<file path="config.mk">
export PLATFORM = ihp-sg13g2
export DESIGN_NAME = bus_arbiter_rr
export DESIGN_NICKNAME = d
export VERILOG_FILES = /design/src/rtl/bus_arbiter_rr_pkg.sv /design/src/rtl/rr_select.sv /design/src/rtl/bus_arbiter_rr.sv
export SDC_FILE = /design/constraint.sdc
export NUM_CORES = 1
export LEC_CHECK = 0
export ABC_CLOCK_PERIOD_IN_PS = 1300
export BUFFER_PORTS_ARGS = -buffer_cell sg13g2_buf_2
export CORE_ASPECT_RATIO = 0.5
export CORE_MARGIN = 22
export CORE_UTILIZATION = 34
export CTS_CLUSTER_DIAMETER = 30
export CTS_CLUSTER_SIZE = 8
export DETAILED_ROUTE_END_ITERATION = 12
export HOLD_SLACK_MARGIN = 0.15
export PLACE_DENSITY = 0.81
export SYNTH_ARGS = -nofsm -noshare
export SYNTH_HDL_FRONTEND = slang
export SYNTH_HIERARCHICAL = 1
export SYNTH_SLANG_ARGS = --single-unit
</file>
<file path="constraint.sdc">
create_clock -name clk -period 1.3 [get_ports clk]
set_input_delay 0.26 -clock clk [delete_from_list [all_inputs] [get_ports clk]]
set_output_delay 0.26 -clock clk [all_outputs]
set_load 0.01 [all_outputs]
</file>
<file path="src/rtl/bus_arbiter_rr_pkg.sv">
// Shared definitions for the native memory bus utilities: arbiter state
// encoding, default bus widths and an index-width helper.
package bus_arbiter_rr_pkg;

    typedef enum logic {
        ARB_IDLE = 1'b0,
        ARB_BUSY = 1'b1
    } arb_state_t;

    localparam int BUS_ADDR_WIDTH = 32;
    localparam int BUS_DATA_WIDTH = 32;
    localparam int BUS_STRB_WIDTH = 4;

    // Width needed to hold an index in 0..value-1, never less than one bit.
    function automatic int clog2(input int value);
        int result;
        int remaining;
        result    = 0;
        remaining = value - 1;
        while (remaining > 0) begin
            result++;
            remaining = remaining >> 1;
        end
        return (result < 1) ? 1 : result;
    endfunction

endpackage

</file>
<file path="src/rtl/rr_select.sv">
// Combinational round-robin picker: first set request after i_last, wrapping
// modulo NUM_REQ. Kept standalone so a multi-slave crossbar can reuse it.
module rr_select #(
    parameter int NUM_REQ   = 4,
    parameter int IDX_WIDTH = 2
) (
    input  logic [NUM_REQ-1:0]   i_req,
    input  logic [IDX_WIDTH-1:0] i_last,
    output logic [NUM_REQ-1:0]   o_pick,
    output logic [IDX_WIDTH-1:0] o_idx,
    output logic                 o_any
);

    always_comb begin
        int j;
        // NOTE: every output gets a default before the loop so no path through
        // this block leaves a value unassigned, which would infer a latch.
        o_pick = '0;
        o_idx  = '0;
        o_any  = 1'b0;
        j      = 0;
        // Scan last+1 .. last+NUM_REQ; the wrap keeps indices below NUM_REQ
        // even when NUM_REQ is not a power of two.
        for (int k = 1; k <= NUM_REQ; k++) begin
            j = int'(i_last) + k;
            if (j >= NUM_REQ) begin
                j = j - NUM_REQ;
            end
            if (!o_any && i_req[j]) begin
                o_any     = 1'b1;
                o_pick[j] = 1'b1;
                o_idx     = IDX_WIDTH'(j);
            end
        end
    end

endmodule

</file>
<file path="src/rtl/bus_arbiter_rr.sv">
// N-to-1 round-robin arbiter for the valid/ready native memory bus. A grant is
// registered one cycle after a request and held until the slave completes.
module bus_arbiter_rr
    import bus_arbiter_rr_pkg::*;
#(
    parameter int NUM_MASTERS = 4,
    parameter int ADDR_WIDTH  = BUS_ADDR_WIDTH,
    parameter int DATA_WIDTH  = BUS_DATA_WIDTH,
    parameter int STRB_WIDTH  = DATA_WIDTH / 8
) (
    input  logic                              clk,
    input  logic                              resetn,
    input  logic [NUM_MASTERS-1:0]            m_valid,
    output logic [NUM_MASTERS-1:0]            m_ready,
    input  logic [NUM_MASTERS*ADDR_WIDTH-1:0] m_addr,
    input  logic [NUM_MASTERS*DATA_WIDTH-1:0] m_wdata,
    input  logic [NUM_MASTERS*STRB_WIDTH-1:0] m_wstrb,
    output logic [NUM_MASTERS*DATA_WIDTH-1:0] m_rdata,
    output logic                              s_valid,
    input  logic                              s_ready,
    output logic [ADDR_WIDTH-1:0]             s_addr,
    output logic [DATA_WIDTH-1:0]             s_wdata,
    output logic [STRB_WIDTH-1:0]             s_wstrb,
    input  logic [DATA_WIDTH-1:0]             s_rdata,
    output logic [NUM_MASTERS-1:0]            grant
);

    localparam int IDX_WIDTH = clog2(NUM_MASTERS);

    arb_state_t             r_state;
    logic [NUM_MASTERS-1:0] r_grant;
    logic [IDX_WIDTH-1:0]   r_owner;
    logic [IDX_WIDTH-1:0]   r_last;

    logic [NUM_MASTERS-1:0] w_pick;
    logic [IDX_WIDTH-1:0]   w_pick_idx;
    logic                   w_any_req;
    logic                   w_s_valid;
    logic [ADDR_WIDTH-1:0]  w_s_addr;
    logic [DATA_WIDTH-1:0]  w_s_wdata;
    logic [STRB_WIDTH-1:0]  w_s_wstrb;

    rr_select #(
        .NUM_REQ   (NUM_MASTERS),
        .IDX_WIDTH (IDX_WIDTH)
    ) u_rr_select (
        .i_req  (m_valid),
        .i_last (r_last),
        .o_pick (w_pick),
        .o_idx  (w_pick_idx),
        .o_any  (w_any_req)
    );

    // Slave side is selected by the registered one-hot grant only: an idle
    // arbiter or a non-owner's request can never reach the slave.
    always_comb begin
        w_s_valid = 1'b0;
        w_s_addr  = '0;
        w_s_wdata = '0;
        w_s_wstrb = '0;
        for (int i = 0; i < NUM_MASTERS; i++) begin
            if (r_grant[i]) begin
                w_s_valid = m_valid[i];
                w_s_addr  = m_addr[i*ADDR_WIDTH +: ADDR_WIDTH];
                w_s_wdata = m_wdata[i*DATA_WIDTH +: DATA_WIDTH];
                w_s_wstrb = m_wstrb[i*STRB_WIDTH +: STRB_WIDTH];
            end
        end
    end

    always_ff @(posedge clk or negedge resetn) begin
        // NOTE: state is updated with non-blocking assignments so every
        // register samples pre-edge values, independent of statement order.
        if (!resetn) begin
            r_state <= ARB_IDLE;
            r_grant <= '0;
            r_owner <= '0;
            r_last  <= IDX_WIDTH'(NUM_MASTERS - 1);
        end else begin
            case (r_state)
                ARB_IDLE: begin
                    if (w_any_req) begin
                        r_state <= ARB_BUSY;
                        r_grant <= w_pick;
                        r_owner <= w_pick_idx;
                    end
                end
                ARB_BUSY: begin
                    // A dropped owner request is an abort: release without
                    // advancing the round-robin pointer.
                    if (!w_s_valid) begin
                        r_state <= ARB_IDLE;
                        r_grant <= '0;
                    end else if (s_ready) begin
                        r_state <= ARB_IDLE;
                        r_grant <= '0;
                        r_last  <= r_owner;
                    end
                end
                default: begin
                    r_state <= ARB_IDLE;
                    r_grant <= '0;
                end
            endcase
        end
    end

    assign s_valid = w_s_valid;
    assign s_addr  = w_s_addr;
    assign s_wdata = w_s_wdata;
    assign s_wstrb = w_s_wstrb;
    assign grant   = r_grant;
    assign m_ready = s_ready ? r_grant : '0;
    assign m_rdata = {NUM_MASTERS{s_rdata}};

endmodule
</file>
==> results of run 1 <==
-- per-layer routing --
metal | GRT usage (%) | share of wire [%] | routed length [um]
Metal2 | 29.6 | 57 | 15700
Metal3 | 16.9 | 40 | 11200
Metal4 | 0.136 | 3.1 | 865
Metal5 | 0 | 0 | 0
-- metrics by stage --
stage               utilization [%]  TNS, ns
finish                         57.3   -0.478
global placement               52.5        0
global route                   57.3    -3.76
CTS                            55.4   -0.454
floorplan                         -        0
detailed placement             52.5  -0.0871
-- worst paths after layout --
path	start	end
setup reg to reg	grant[1]	grant[3]
setup / recovery	grant[0]	s_wdata[4]
max in group asynchronous	resetn	grant[3]
min in group clk	r_owner[1]	r_owner[1]
hold / removal	resetn	r_owner[0]
hold reg to reg	r_owner[1]	r_owner[1]
-- cell usage in the layout, fill, tap and decap left out --
master,n
buf_16,8
nand2_1,4
nand2b_1,2
nor2b_1,4
inv_4,1
dfrbpq_2,3
nor2b_2,1
dfrbpq_1,6
a22oi_1,7
nand3b_1,1
and2_1,7
nor2_1,75
inv_1,14
buf_1,50
nor3_1,58
mux2_1,3
a21oi_1,6
a21o_1,68
o21ai_1,14
or2_1,1
a221oi_1,70
and3_1,2
nor3_2,11
buf_8,23
buf_2,365
buf_4,9
-- worst max-delay path, delay by kind of cell (launching register included) --
| family | cells | cell delay [ns] |
|---|---|---|
| buffers and inverters | 4 | 0.35 |
| AOI/OAI and AO/OA | 2 | 0.18 |
| DFF | 1 | 0.18 |
| and+or+nand+nor | 2 | 0.25 |
-- power by group --
group / total (W) / internal (W) / switching (W)
clock: 0.000250 / 0.000172 / 0.0000781
combinational: 0.00497 / 0.00256 / 0.00241
sequential: 0.000581 / 0.000525 / 0.0000560
-- layout make-up --
cell class / count / area share (%)
Timing Repair Buffer: 452 / 52.2
Clock inverter: 1 / 0.0612
Inverter: 14 / 0.918
Clock buffer: 3 / 0.796
Sequential cell: 9 / 5.02
Multi-Input combinational cell: 334 / 41.0
-- registers in the layout (all words and copies together) (netlist names) --
signal and count:
grant 4, r_last 2, r_owner 2, r_state 1
-- cells in the mapped netlist (all sizes together) --
master	n	area, um2
nor3	69	626
nor2	75	544
a221oi	70	1020
nand2	4	29.0
or2	1	9.07
a21oi	6	54.4
o21ai	14	127
nand3b	1	12.7
a22oi	7	75.9
dfrbpq	9	441
inv	14	78.0
buf	178	1360
mux2	3	54.4
nand2b	2	18.1
nor2b	5	45.4
and3	2	25.4
a21o	68	864
and2	7	63.5
-- logic make-up (layout without fill, tap and decap cells) --
group                  after synthesis  in the layout
and+or+nand+nor                    166            166
muxes                                3              3
DFF                                  9              9
AOI/OAI and AO/OA                  165            165
buffers and inverters              192            470
-- what timing repair did --
action / 4_1_cts / 5_1_grt
pin swaps: 36 / 51
setup buffers: 1 / 6
gates resized for setup: 50 / 27
hold endpoints to repair: 0 / 0
setup endpoints to repair: 63 / 68
==> results.ini, run 1 <==
[synth]
synth_cell_types=21
synth.avg_cell_area_um2=10.2
synth.area.mux_share_pct=1.00
synth_comb_area_leader=compound AO/OA/AOI/OAI gates
ys_ff_latch=9
mappedNetlistNets=846
ys_warn_count=4
netlist_instances=535
synth_compound_area_share_pct=39.3
synth_area_mm2=0.00545
yosysSeqAreaShare_pct=8.10
synth_xor_area_share_pct=0
synth_simple_gate_area_share_pct=25.2

[sta]
worstMarginPinSlew_ns=0.285
drv_fanout=0
slew_headroom_pct=88.6
hold_violations=0
setup_viol=24
slew_viol_final=0
finClkSkew_ns=0.00160
finalCritPeriodShare_pct=104
max_freq_ghz=0.737
fin_crit_ns=1.36
rsz0062_at_grt=true
holdWs_ns=0.302
setup_slack_ns=-0.0572

[global_route]
antenna_found_initial=0
grt_pass1_wl_mm=37.5
grt_pass1_vias=4858
grt_max_degree=9
grt.overflow.total=0
track_usage_pct=11.3

[drt]
drt_iter0_drc=339
vias_per_cell=5.95
drc=0
drt.antenna.violating_nets=0
drt-total-wl_mm=27.7
vias=4841
first_pass_iters=4
routedWlPerCell_um=34.1

[placed_design]
dpl.hpwl_mm=24.2
port_buffers=355
placed_cell_area_mm2=0.00816
placed_cells_incl_taps=802
place_ws_ns=-0.0342
gp_congestion=0.549

[floorplan]
core_mm2=0.0155
num_tap_cells=0
die_area_mm2=0.0298
chipHeight_um=133
core.rowCount=23
die_x_um=223
start_util_pct=35.1
ioPinCount=516

[finish]
multi_input_area_mm2=0.00365
fin_nets=1125
drive_gt1_share_pct=51.8
stdcell_count=813
area_growth_pct=63.3
fillers=908
seq_area_um2=446
diodes=0
design_area_mm2=0.00889

[clocking]
clk_pin_slew_worst_paths_ns=0.03
cts_inserted_buffers=3
insertion_delay_ns=0.12
cts.root.buffer_cell=buf_8
cts.path.max_buffers=2
cts_hold_buf=0
clock-sinks=9
cts_tree=built
htree_levels=1

[run]
max-cap-violations=0

[worst_setup_path]
r2r_setup_slack_ns=0.11
critPathMaxStageDelay_ns=0.18
crit_slowest_cell=dfrbpq_2
critPathRequiredTime_ns=1.04
cp_max_fo=6
cp-end-kind=primary output
critPathKind=reg2out
ff2ff_path_depth=7
worstPathArrival_ns=1.10
worstPathCellList=nor2b_2, buf_8, buf_16, buf_1, a221oi_1, nor3_1, a21o_1, buf_2
crit_path_start_kind=flop

[outcome]
violations=negative setup slack
status=complete, but fails checks

[power]
p_leak_nw=493
powerDensity_mw_per_mm2=652
vdd_drop_max_uv=12500
report.power.total_w=0.00580

[hold_path]
hp-class=in2async

(Power assumes the default switching activity.)
==> run 2, diff against run 1 <==
--- a/config.mk
+++ b/config.mk
@@ -9,7 +9,7 @@
 export BUFFER_PORTS_ARGS = -buffer_cell sg13g2_buf_2
 export CORE_ASPECT_RATIO = 0.5
 export CORE_MARGIN = 22
-export CORE_UTILIZATION = 34
+export CORE_UTILIZATION = 35
 export CTS_CLUSTER_DIAMETER = 30
 export CTS_CLUSTER_SIZE = 8
 export DETAILED_ROUTE_END_ITERATION = 12
@@ -17,5 +17,4 @@
 export PLACE_DENSITY = 0.81
 export SYNTH_ARGS = -nofsm -noshare
 export SYNTH_HDL_FRONTEND = slang
-export SYNTH_HIERARCHICAL = 1
 export SYNTH_SLANG_ARGS = --single-unit
==> run 2 against run 1 <==
Net effect: the run still ends with negative setup slack unresolved; die area up 2.5%; sequential share of layout area decreased by 0.059 points; critical path depth did not move; via count shrank 0.56%.
==> results.ini, run 2 <==
[clocking]
cts.path.max_buffers=2  ; unchanged
cts.root.buffer_cell=buf_8
clock-sinks=9  ; unchanged
cts_inserted_buffers=3  ; unchanged
clk_pin_slew_worst_paths_ns=0.02  ; about the same
insertion_delay_ns=0.12  ; about the same
htree_levels=1  ; unchanged
cts_tree=built

[synth]
ys_warn_count=1  ; -3
yosysMostFrequentCell=buf_1
mappedNetlistNets=856  ; +1.2%
synth_top_area_share_pct=22.2  ; +0.37 points
synth.area.top_cells=mux2_1 (22%), buf_1 (19%), a22oi_1 (13%)
synth_area_mm2=0.00580  ; +6.5%
synth-main-ff-cell=dfrbpq_1
yosysSeqAreaShare_pct=7.61  ; -0.49 points
ys_top_cells_by_count=buf_1 (155), o21ai_1 (77), nand2_1 (72)
synth.avg_cell_area_um2=10.6  ; +4.5%
netlist.top_cell.by_area=mux2_1
ys_ff_latch=9  ; unchanged
netlist_instances=545  ; +1.9%
synth_cell_types=23  ; +9.5%

[sta]
hold_violations=0  ; unchanged
worstMarginPinSlew_ns=0.223  ; -0.0613 ns
holdWs_ns=0.293  ; -0.00842 ns
slew_headroom_pct=91.1  ; +2.4 points
setup_slack_ns=-0.0611  ; -0.00398 ns
max_freq_ghz=0.735  ; -0.29%
rsz0062_at_grt=true
slew_viol_final=0  ; unchanged
finClkSkew_ns=0.000855  ; -0.000740 ns
fin_crit_ns=1.36  ; +0.00398 ns
drv_fanout=0  ; unchanged
finalCritPeriodShare_pct=105  ; +0.31 points
setup_viol=25  ; +4.2%

[placed_design]
port_buffers=355  ; unchanged
place_ws_ns=0.0284  ; +0.0626 ns
dpl.hpwl_mm=24.7  ; +1.9%
placed_cell_area_mm2=0.00853  ; +4.6%
gp_congestion=0.632  ; +15%

[hold_path]
hold_end=r_owner[0]
hold_start=r_owner[0]
hold_depth=2
hp-class=reg2reg

[drt]
routedWlPerCell_um=33.6  ; -1.5%
drt_iter0_drc=367  ; +8.3%
drt.antenna.violating_nets=0  ; unchanged
drc=0  ; unchanged
first_pass_iters=4  ; unchanged
vias=4814  ; -0.56%
drt-total-wl_mm=27.6  ; -0.51%
vias_per_cell=5.86  ; -1.5%

[finish]
seq_area_um2=445  ; -0.41%
drive_gt1_share_pct=51.3  ; -0.50 points
final_cell_mix=buf_2 (373), o21ai_1 (77), nand2_1 (72), mux2_1 (71), a22oi_1 (70)
area_growth_pct=54.6
final_common_cell=buf_2
fin_util_pct=56.7  ; -0.62 points
multi_input_area_mm2=0.00388  ; +6.3%
diodes=0  ; unchanged
design_area_mm2=0.00896  ; +0.78%
fin_nets=1133  ; +0.71%
largest_register_ffs=4  ; unchanged
fillers=978  ; +7.7%

[floorplan]
die_area_mm2=0.0305  ; +2.5%
core_mm2=0.0158  ; +1.9%
chipHeight_um=135  ; +1.1%
num_tap_cells=0  ; unchanged
core.rowCount=23  ; unchanged
start_util_pct=36.7  ; +1.6 points
die_x_um=226  ; +1.4%
ioPinCount=516  ; unchanged

[worst_setup_path]
worstPathCellList=nor2b_2, buf_8, buf_1, buf_8, a22oi_1, o21ai_1, mux2_1, buf_2
reg2reg_from=grant[1]
critPathRequiredTime_ns=1.04  ; about the same
ff2ff_path_depth=7  ; unchanged
critPathMaxStageDelay_ns=0.17  ; about the same
critPathKind=reg2out
crit_path_start_kind=flop
cp_max_fo=6  ; unchanged
crit_slowest_cell=dfrbpq_1
cp-end-kind=primary output
r2r-end=r_last[1]
r2r_setup_slack_ns=0.12  ; about the same
worstPathArrival_ns=1.10  ; about the same
cp_common_cell=buf_8

[outcome]
violations=negative setup slack
status=complete, but fails checks

[power]
report.power.total_w=0.00808  ; +39%
p_leak_nw=496  ; +0.76%
vdd_drop_max_uv=20600  ; +64%
powerDensity_mw_per_mm2=902  ; +38%

[global_route]
grt_pass1_vias=4737  ; -2.5%
grt_max_degree=9  ; unchanged
antenna_found_initial=0  ; unchanged
grt.overflow.total=0  ; unchanged
track_usage_pct=11.1  ; -0.17 points
grt_pass1_wl_mm=37.4  ; -0.15%

[run]
max-cap-violations=0  ; unchanged

## run 2: worst max-delay path by stage
| stage | from | end | slack, ns |
|---|---|---|---|
| global placement | grant[0] | s_addr[15] | 0.05 |
| global route | grant[0] | s_addr[28] | -0.13 |
| detailed placement | grant[0] | s_addr[18] | 0.03 |
| finish | grant[0] | s_addr[4] | -0.06 |
| CTS | grant[0] | s_wstrb[0] | -0.05 |
| floorplan | grant[0] | s_addr[0] | 0.15 |
## run 2: cells by family (layout without fill, tap and decap cells)
| logic type | Yosys count | after routing | share of synthesized area, % |
|---|---|---|---|
| AOI/OAI and AO/OA | 159 | 159 | 27.4 |
| buffers and inverters | 184 | 460 | 25.9 |
| DFF | 9 | 9 | 7.61 |
| muxes | 71 | 71 | 22.2 |
| and+or+nand+nor | 122 | 122 | 16.9 |
## run 2: report_power, final
part	internal [W]	switching (W)	total, W
Clock	0.000172	0.0000721	0.000244
Sequential	0.000568	0.0000985	0.000667
Combinational	0.00388	0.00330	0.00717
## run 2: per-layer routing
metal / share of wire (%) / routed length, um / vias up / global-route usage (%)
Metal5: 0.018 / 5 / - / 0
Metal4: 2.9 / 803 / 5 / 0.105
Metal3: 37 / 10300 / 160 / 15.2
Metal2: 60 / 16500 / 2304 / 31.4
Metal1: - / - / 2345 / -
## run 2: worst max-delay path, delay by kind of cell (launching register included)
family / cells / cell delay, ns
AOI/OAI and AO/OA: 2 / 0.17
buffers and inverters: 4 / 0.36
DFF: 1 / 0.17
muxes: 1 / 0.12
and+or+nand+nor: 1 / 0.15
## run 2: area by class of cell
class                   instances  area share, %
inverters                       7          0.425
repair buffers                449           50.5
clock inverters                 1         0.0607
multi-input cells             352           43.3
flip-flops and latches          9           4.96
clock buffers                   3          0.790
## run 2: through the flow
step	TNS, ns	cells
final	-0.682	821
after global routing	-4.49	821
after CTS	-0.942	815
after detailed placement	0	811
after global placement	0	811
after floorplan	0	545
## run 2: what timing repair did
item                                    CTS  global route
gates resized for setup                  12            34
endpoints found under the hold margin     0             0
hold buffers                              0             0
setup buffers                             0             6
pin swaps                                 2            32
endpoints found under the setup margin   63            66
==> run 3, diff against run 2 <==
--- a/config.mk
+++ b/config.mk
@@ -7,14 +7,13 @@
 export LEC_CHECK = 0
 export ABC_CLOCK_PERIOD_IN_PS = 1300
 export BUFFER_PORTS_ARGS = -buffer_cell sg13g2_buf_2
-export CORE_ASPECT_RATIO = 0.5
-export CORE_MARGIN = 22
-export CORE_UTILIZATION = 35
+export CORE_AREA = 18 18 160 163
 export CTS_CLUSTER_DIAMETER = 30
 export CTS_CLUSTER_SIZE = 8
 export DETAILED_ROUTE_END_ITERATION = 12
+export DIE_AREA = 0 0 178 181
 export HOLD_SLACK_MARGIN = 0.15
-export PLACE_DENSITY = 0.81
+export PLACE_DENSITY = 0.68
 export SYNTH_ARGS = -nofsm -noshare
 export SYNTH_HDL_FRONTEND = slang
 export SYNTH_SLANG_ARGS = --single-unit
==> run 3 against run 2 <==
Net effect: the run still ends with negative setup slack unresolved; global-route usage decreased by 1.9 points; core utilization decreased by 12 points; critical path depth decreased by 2; register-to-register slack got worse by 0.03 ns; critical path type unchanged; largest cell class unchanged; largest power group unchanged.
==> results.ini, run 3 (synthesis gave the netlist of run 2 again) <==
[power]
report.power.total_w=0.00798  ; -1.3%
sw_frac_of_total_pct=42.3  ; -0.63 points
p_switching_w=0.00337  ; -2.7%
p_leak_nw=782  ; +58%
p_comb_share_pct=88.9  ; +0.2 points
pwr-share-seq_pct=8.1  ; about the same
powerDensity_mw_per_mm2=886  ; -1.8%
p_int_w=0.00461  ; -0.22%
vdd_drop_max_uv=11400  ; -44%
clkPwrFrac_pct=3.1  ; about the same

[sta]
hold_violations=0  ; unchanged
setup_viol=36  ; +44%
fin_crit_ns=1.33  ; -0.0263 ns
drv_fanout=0  ; unchanged
finalCritPeriodShare_pct=103  ; -2.0 points
finClkSkew_ns=0.000366  ; -0.000489 ns
tns_ns=-0.513  ; +0.168 ns
rsz0062_at_grt=true
slew_headroom_pct=91.2  ; +0.16 points
max_freq_ghz=0.749  ; +2.0%
slew_viol_final=0  ; unchanged
setup_slack_ns=-0.0349  ; +0.0263 ns
holdWs_ns=0.302  ; +0.00825 ns
worstMarginPinSlew_ns=0.220  ; -0.00396 ns

[placed_design]
dpl.hpwl_mm=22.0  ; -11%
port_buffers=355  ; unchanged
gp_congestion=0.605  ; -4.3%

[outcome]
status=complete, but fails checks
violations=negative setup slack

[worst_setup_path]
critPathKind=reg2out
r2r_setup_slack_ns=0.09  ; -0.03 ns
worstPathCellList=nor2b_2, buf_8, a22oi_1, o21ai_1, mux2_1, buf_2
r2r-end=r_last[1]
crit_family=compound AO/OA/AOI/OAI gates
critPathRequiredTime_ns=1.04  ; about the same
cp-end-kind=primary output
ff2ff_path_depth=8  ; +1
crit_slowest_cell=dfrbpq_1
critPathMaxStageDelay_ns=0.17  ; about the same
crit_buf_inv=2  ; -2
cp_max_fo=8  ; +2
worstPathArrival_ns=1.07  ; -0.03 ns
crit_path_start_kind=flop
reg2reg_from=grant[1]

[global_route]
grt-busiest-layer=Metal2
grt.overflow.total=0  ; unchanged
grt_use_metal3_pct=16.9  ; +1.6 points
grt_max_degree=9  ; unchanged
track_usage_pct=9.27  ; -1.9 points
grt_pass1_wl_mm=34.5  ; -7.8%
antenna_found_initial=0  ; unchanged
use_metal2_pct=20.2  ; -11 points
metal4_usage_pct=0.247  ; +0.14 points
grt_pass1_vias=4862  ; +2.6%

[floorplan]
chipHeight_um=181  ; +34%
die_area_mm2=0.0322  ; +5.6%
num_tap_cells=0  ; unchanged
core_mm2=0.0203  ; +29%
die_x_um=178  ; -21%
ioPinCount=516  ; unchanged
start_util_pct=28.5  ; -8.2 points
core.rowCount=38  ; +65%

[finish]
fin_util_pct=44.3  ; -12 points
largest_register_ffs=4  ; unchanged
area_growth_pct=55.4
final_common_cell=buf_2
drive_gt1_share_pct=51.4  ; +0.12 points
diodes=0  ; unchanged
final_cell_mix=buf_2 (375), o21ai_1 (77), nand2_1 (72), mux2_1 (71), a22oi_1 (70)
fin_nets=1135  ; +0.18%

[clocking]
cts.root.buffer_cell=buf_8
clk_pin_slew_worst_paths_ns=0.02  ; about the same
cts_tree=built
cts.path.max_buffers=2  ; unchanged
insertion_delay_ns=0.12  ; about the same
cts_inserted_buffers=3  ; unchanged
htree_levels=1  ; unchanged
clock-sinks=9  ; unchanged

[run]
max-cap-violations=0  ; unchanged

[hold_path]
hp-class=in2async

[drt]
routedWlPerCell_um=29.8  ; -11%
vias=4563  ; -5.2%
first_pass_iters=4  ; unchanged
drt_iter0_drc=249  ; -32%
drc=0  ; unchanged
vias_per_cell=5.54  ; -5.4%
drt-total-wl_mm=24.5  ; -11%
drt.antenna.violating_nets=0  ; unchanged

-- run 3: changes by cell type in the layout (fill, tap and decap cells not counted), sizes merged --
cell and delta:
buf +2
-- run 3: cell type report --
type	instances	area, um2
inverter	7	38.1
clock inverter	1	5.44
clock buffer	3	70.8
multi-input combinational	352	3890
timing repair buffer	451	4560
fill	1309	11300
sequential	9	443
-- run 3: through the flow --
stage                     std cells  setup WS (ns)  area [um2]
after global placement          811         0.0214        8420
after detailed placement        811        0.00629        8420
after global routing            823         -0.129        9010
after floorplan                 545          0.148        5800
after CTS                       816        -0.0620        8610
final                           823        -0.0349        9010
-- run 3: timing repair --
| item | CTS | global route |
|---|---|---|
| hold buffers | 0 | 0 |
| setup endpoints to repair | 67 | 69 |
| setup buffers | 1 | 7 |
| resized for setup | 25 | 47 |
| pin swaps | 4 | 27 |
-- run 3: power groups by stage --
stage | sequential [W] | combinational, W | clock [W]
2_1_floorplan | 0.000613 | 0.00392 | 0
3_3_place_gp | 0.000641 | 0.00635 | 0
3_5_place_dp | 0.000644 | 0.00638 | 0
4_1_cts | 0.000645 | 0.00658 | 0.000245
5_1_grt | 0.000659 | 0.00764 | 0.000257
6_report | 0.000643 | 0.00709 | 0.000244
-- run 3: worst max path at each step --
stage                     startpoint     endpoint  depth (start not counted)
after floorplan             grant[0]    s_addr[0]                          7
after global placement      grant[0]  s_wdata[26]                          7
after detailed placement    grant[0]    s_addr[7]                          7
after CTS                   grant[0]    s_addr[7]                          7
after global routing        grant[0]   s_wstrb[0]                          7
final                       grant[0]   s_wstrb[3]                          6
-- run 3: per-layer routing --
layer	vias to the layer above	wire, um
Metal1	2341	-
Metal4	2	447
Metal3	82	12300
Metal2	2138	11700
Metal5	-	7
-- run 3: worst register-to-register path, delay by kind of cell (launching register included) --
| kind | cells | stage delay (ns) |
|---|---|---|
| AOI/OAI and AO/OA | 2 | 0.29 |
| buffers and inverters | 4 | 0.36 |
| DFF | 1 | 0.19 |
| muxes | 1 | 0.16 |
| and+or+nand+nor | 1 | 0.10 |
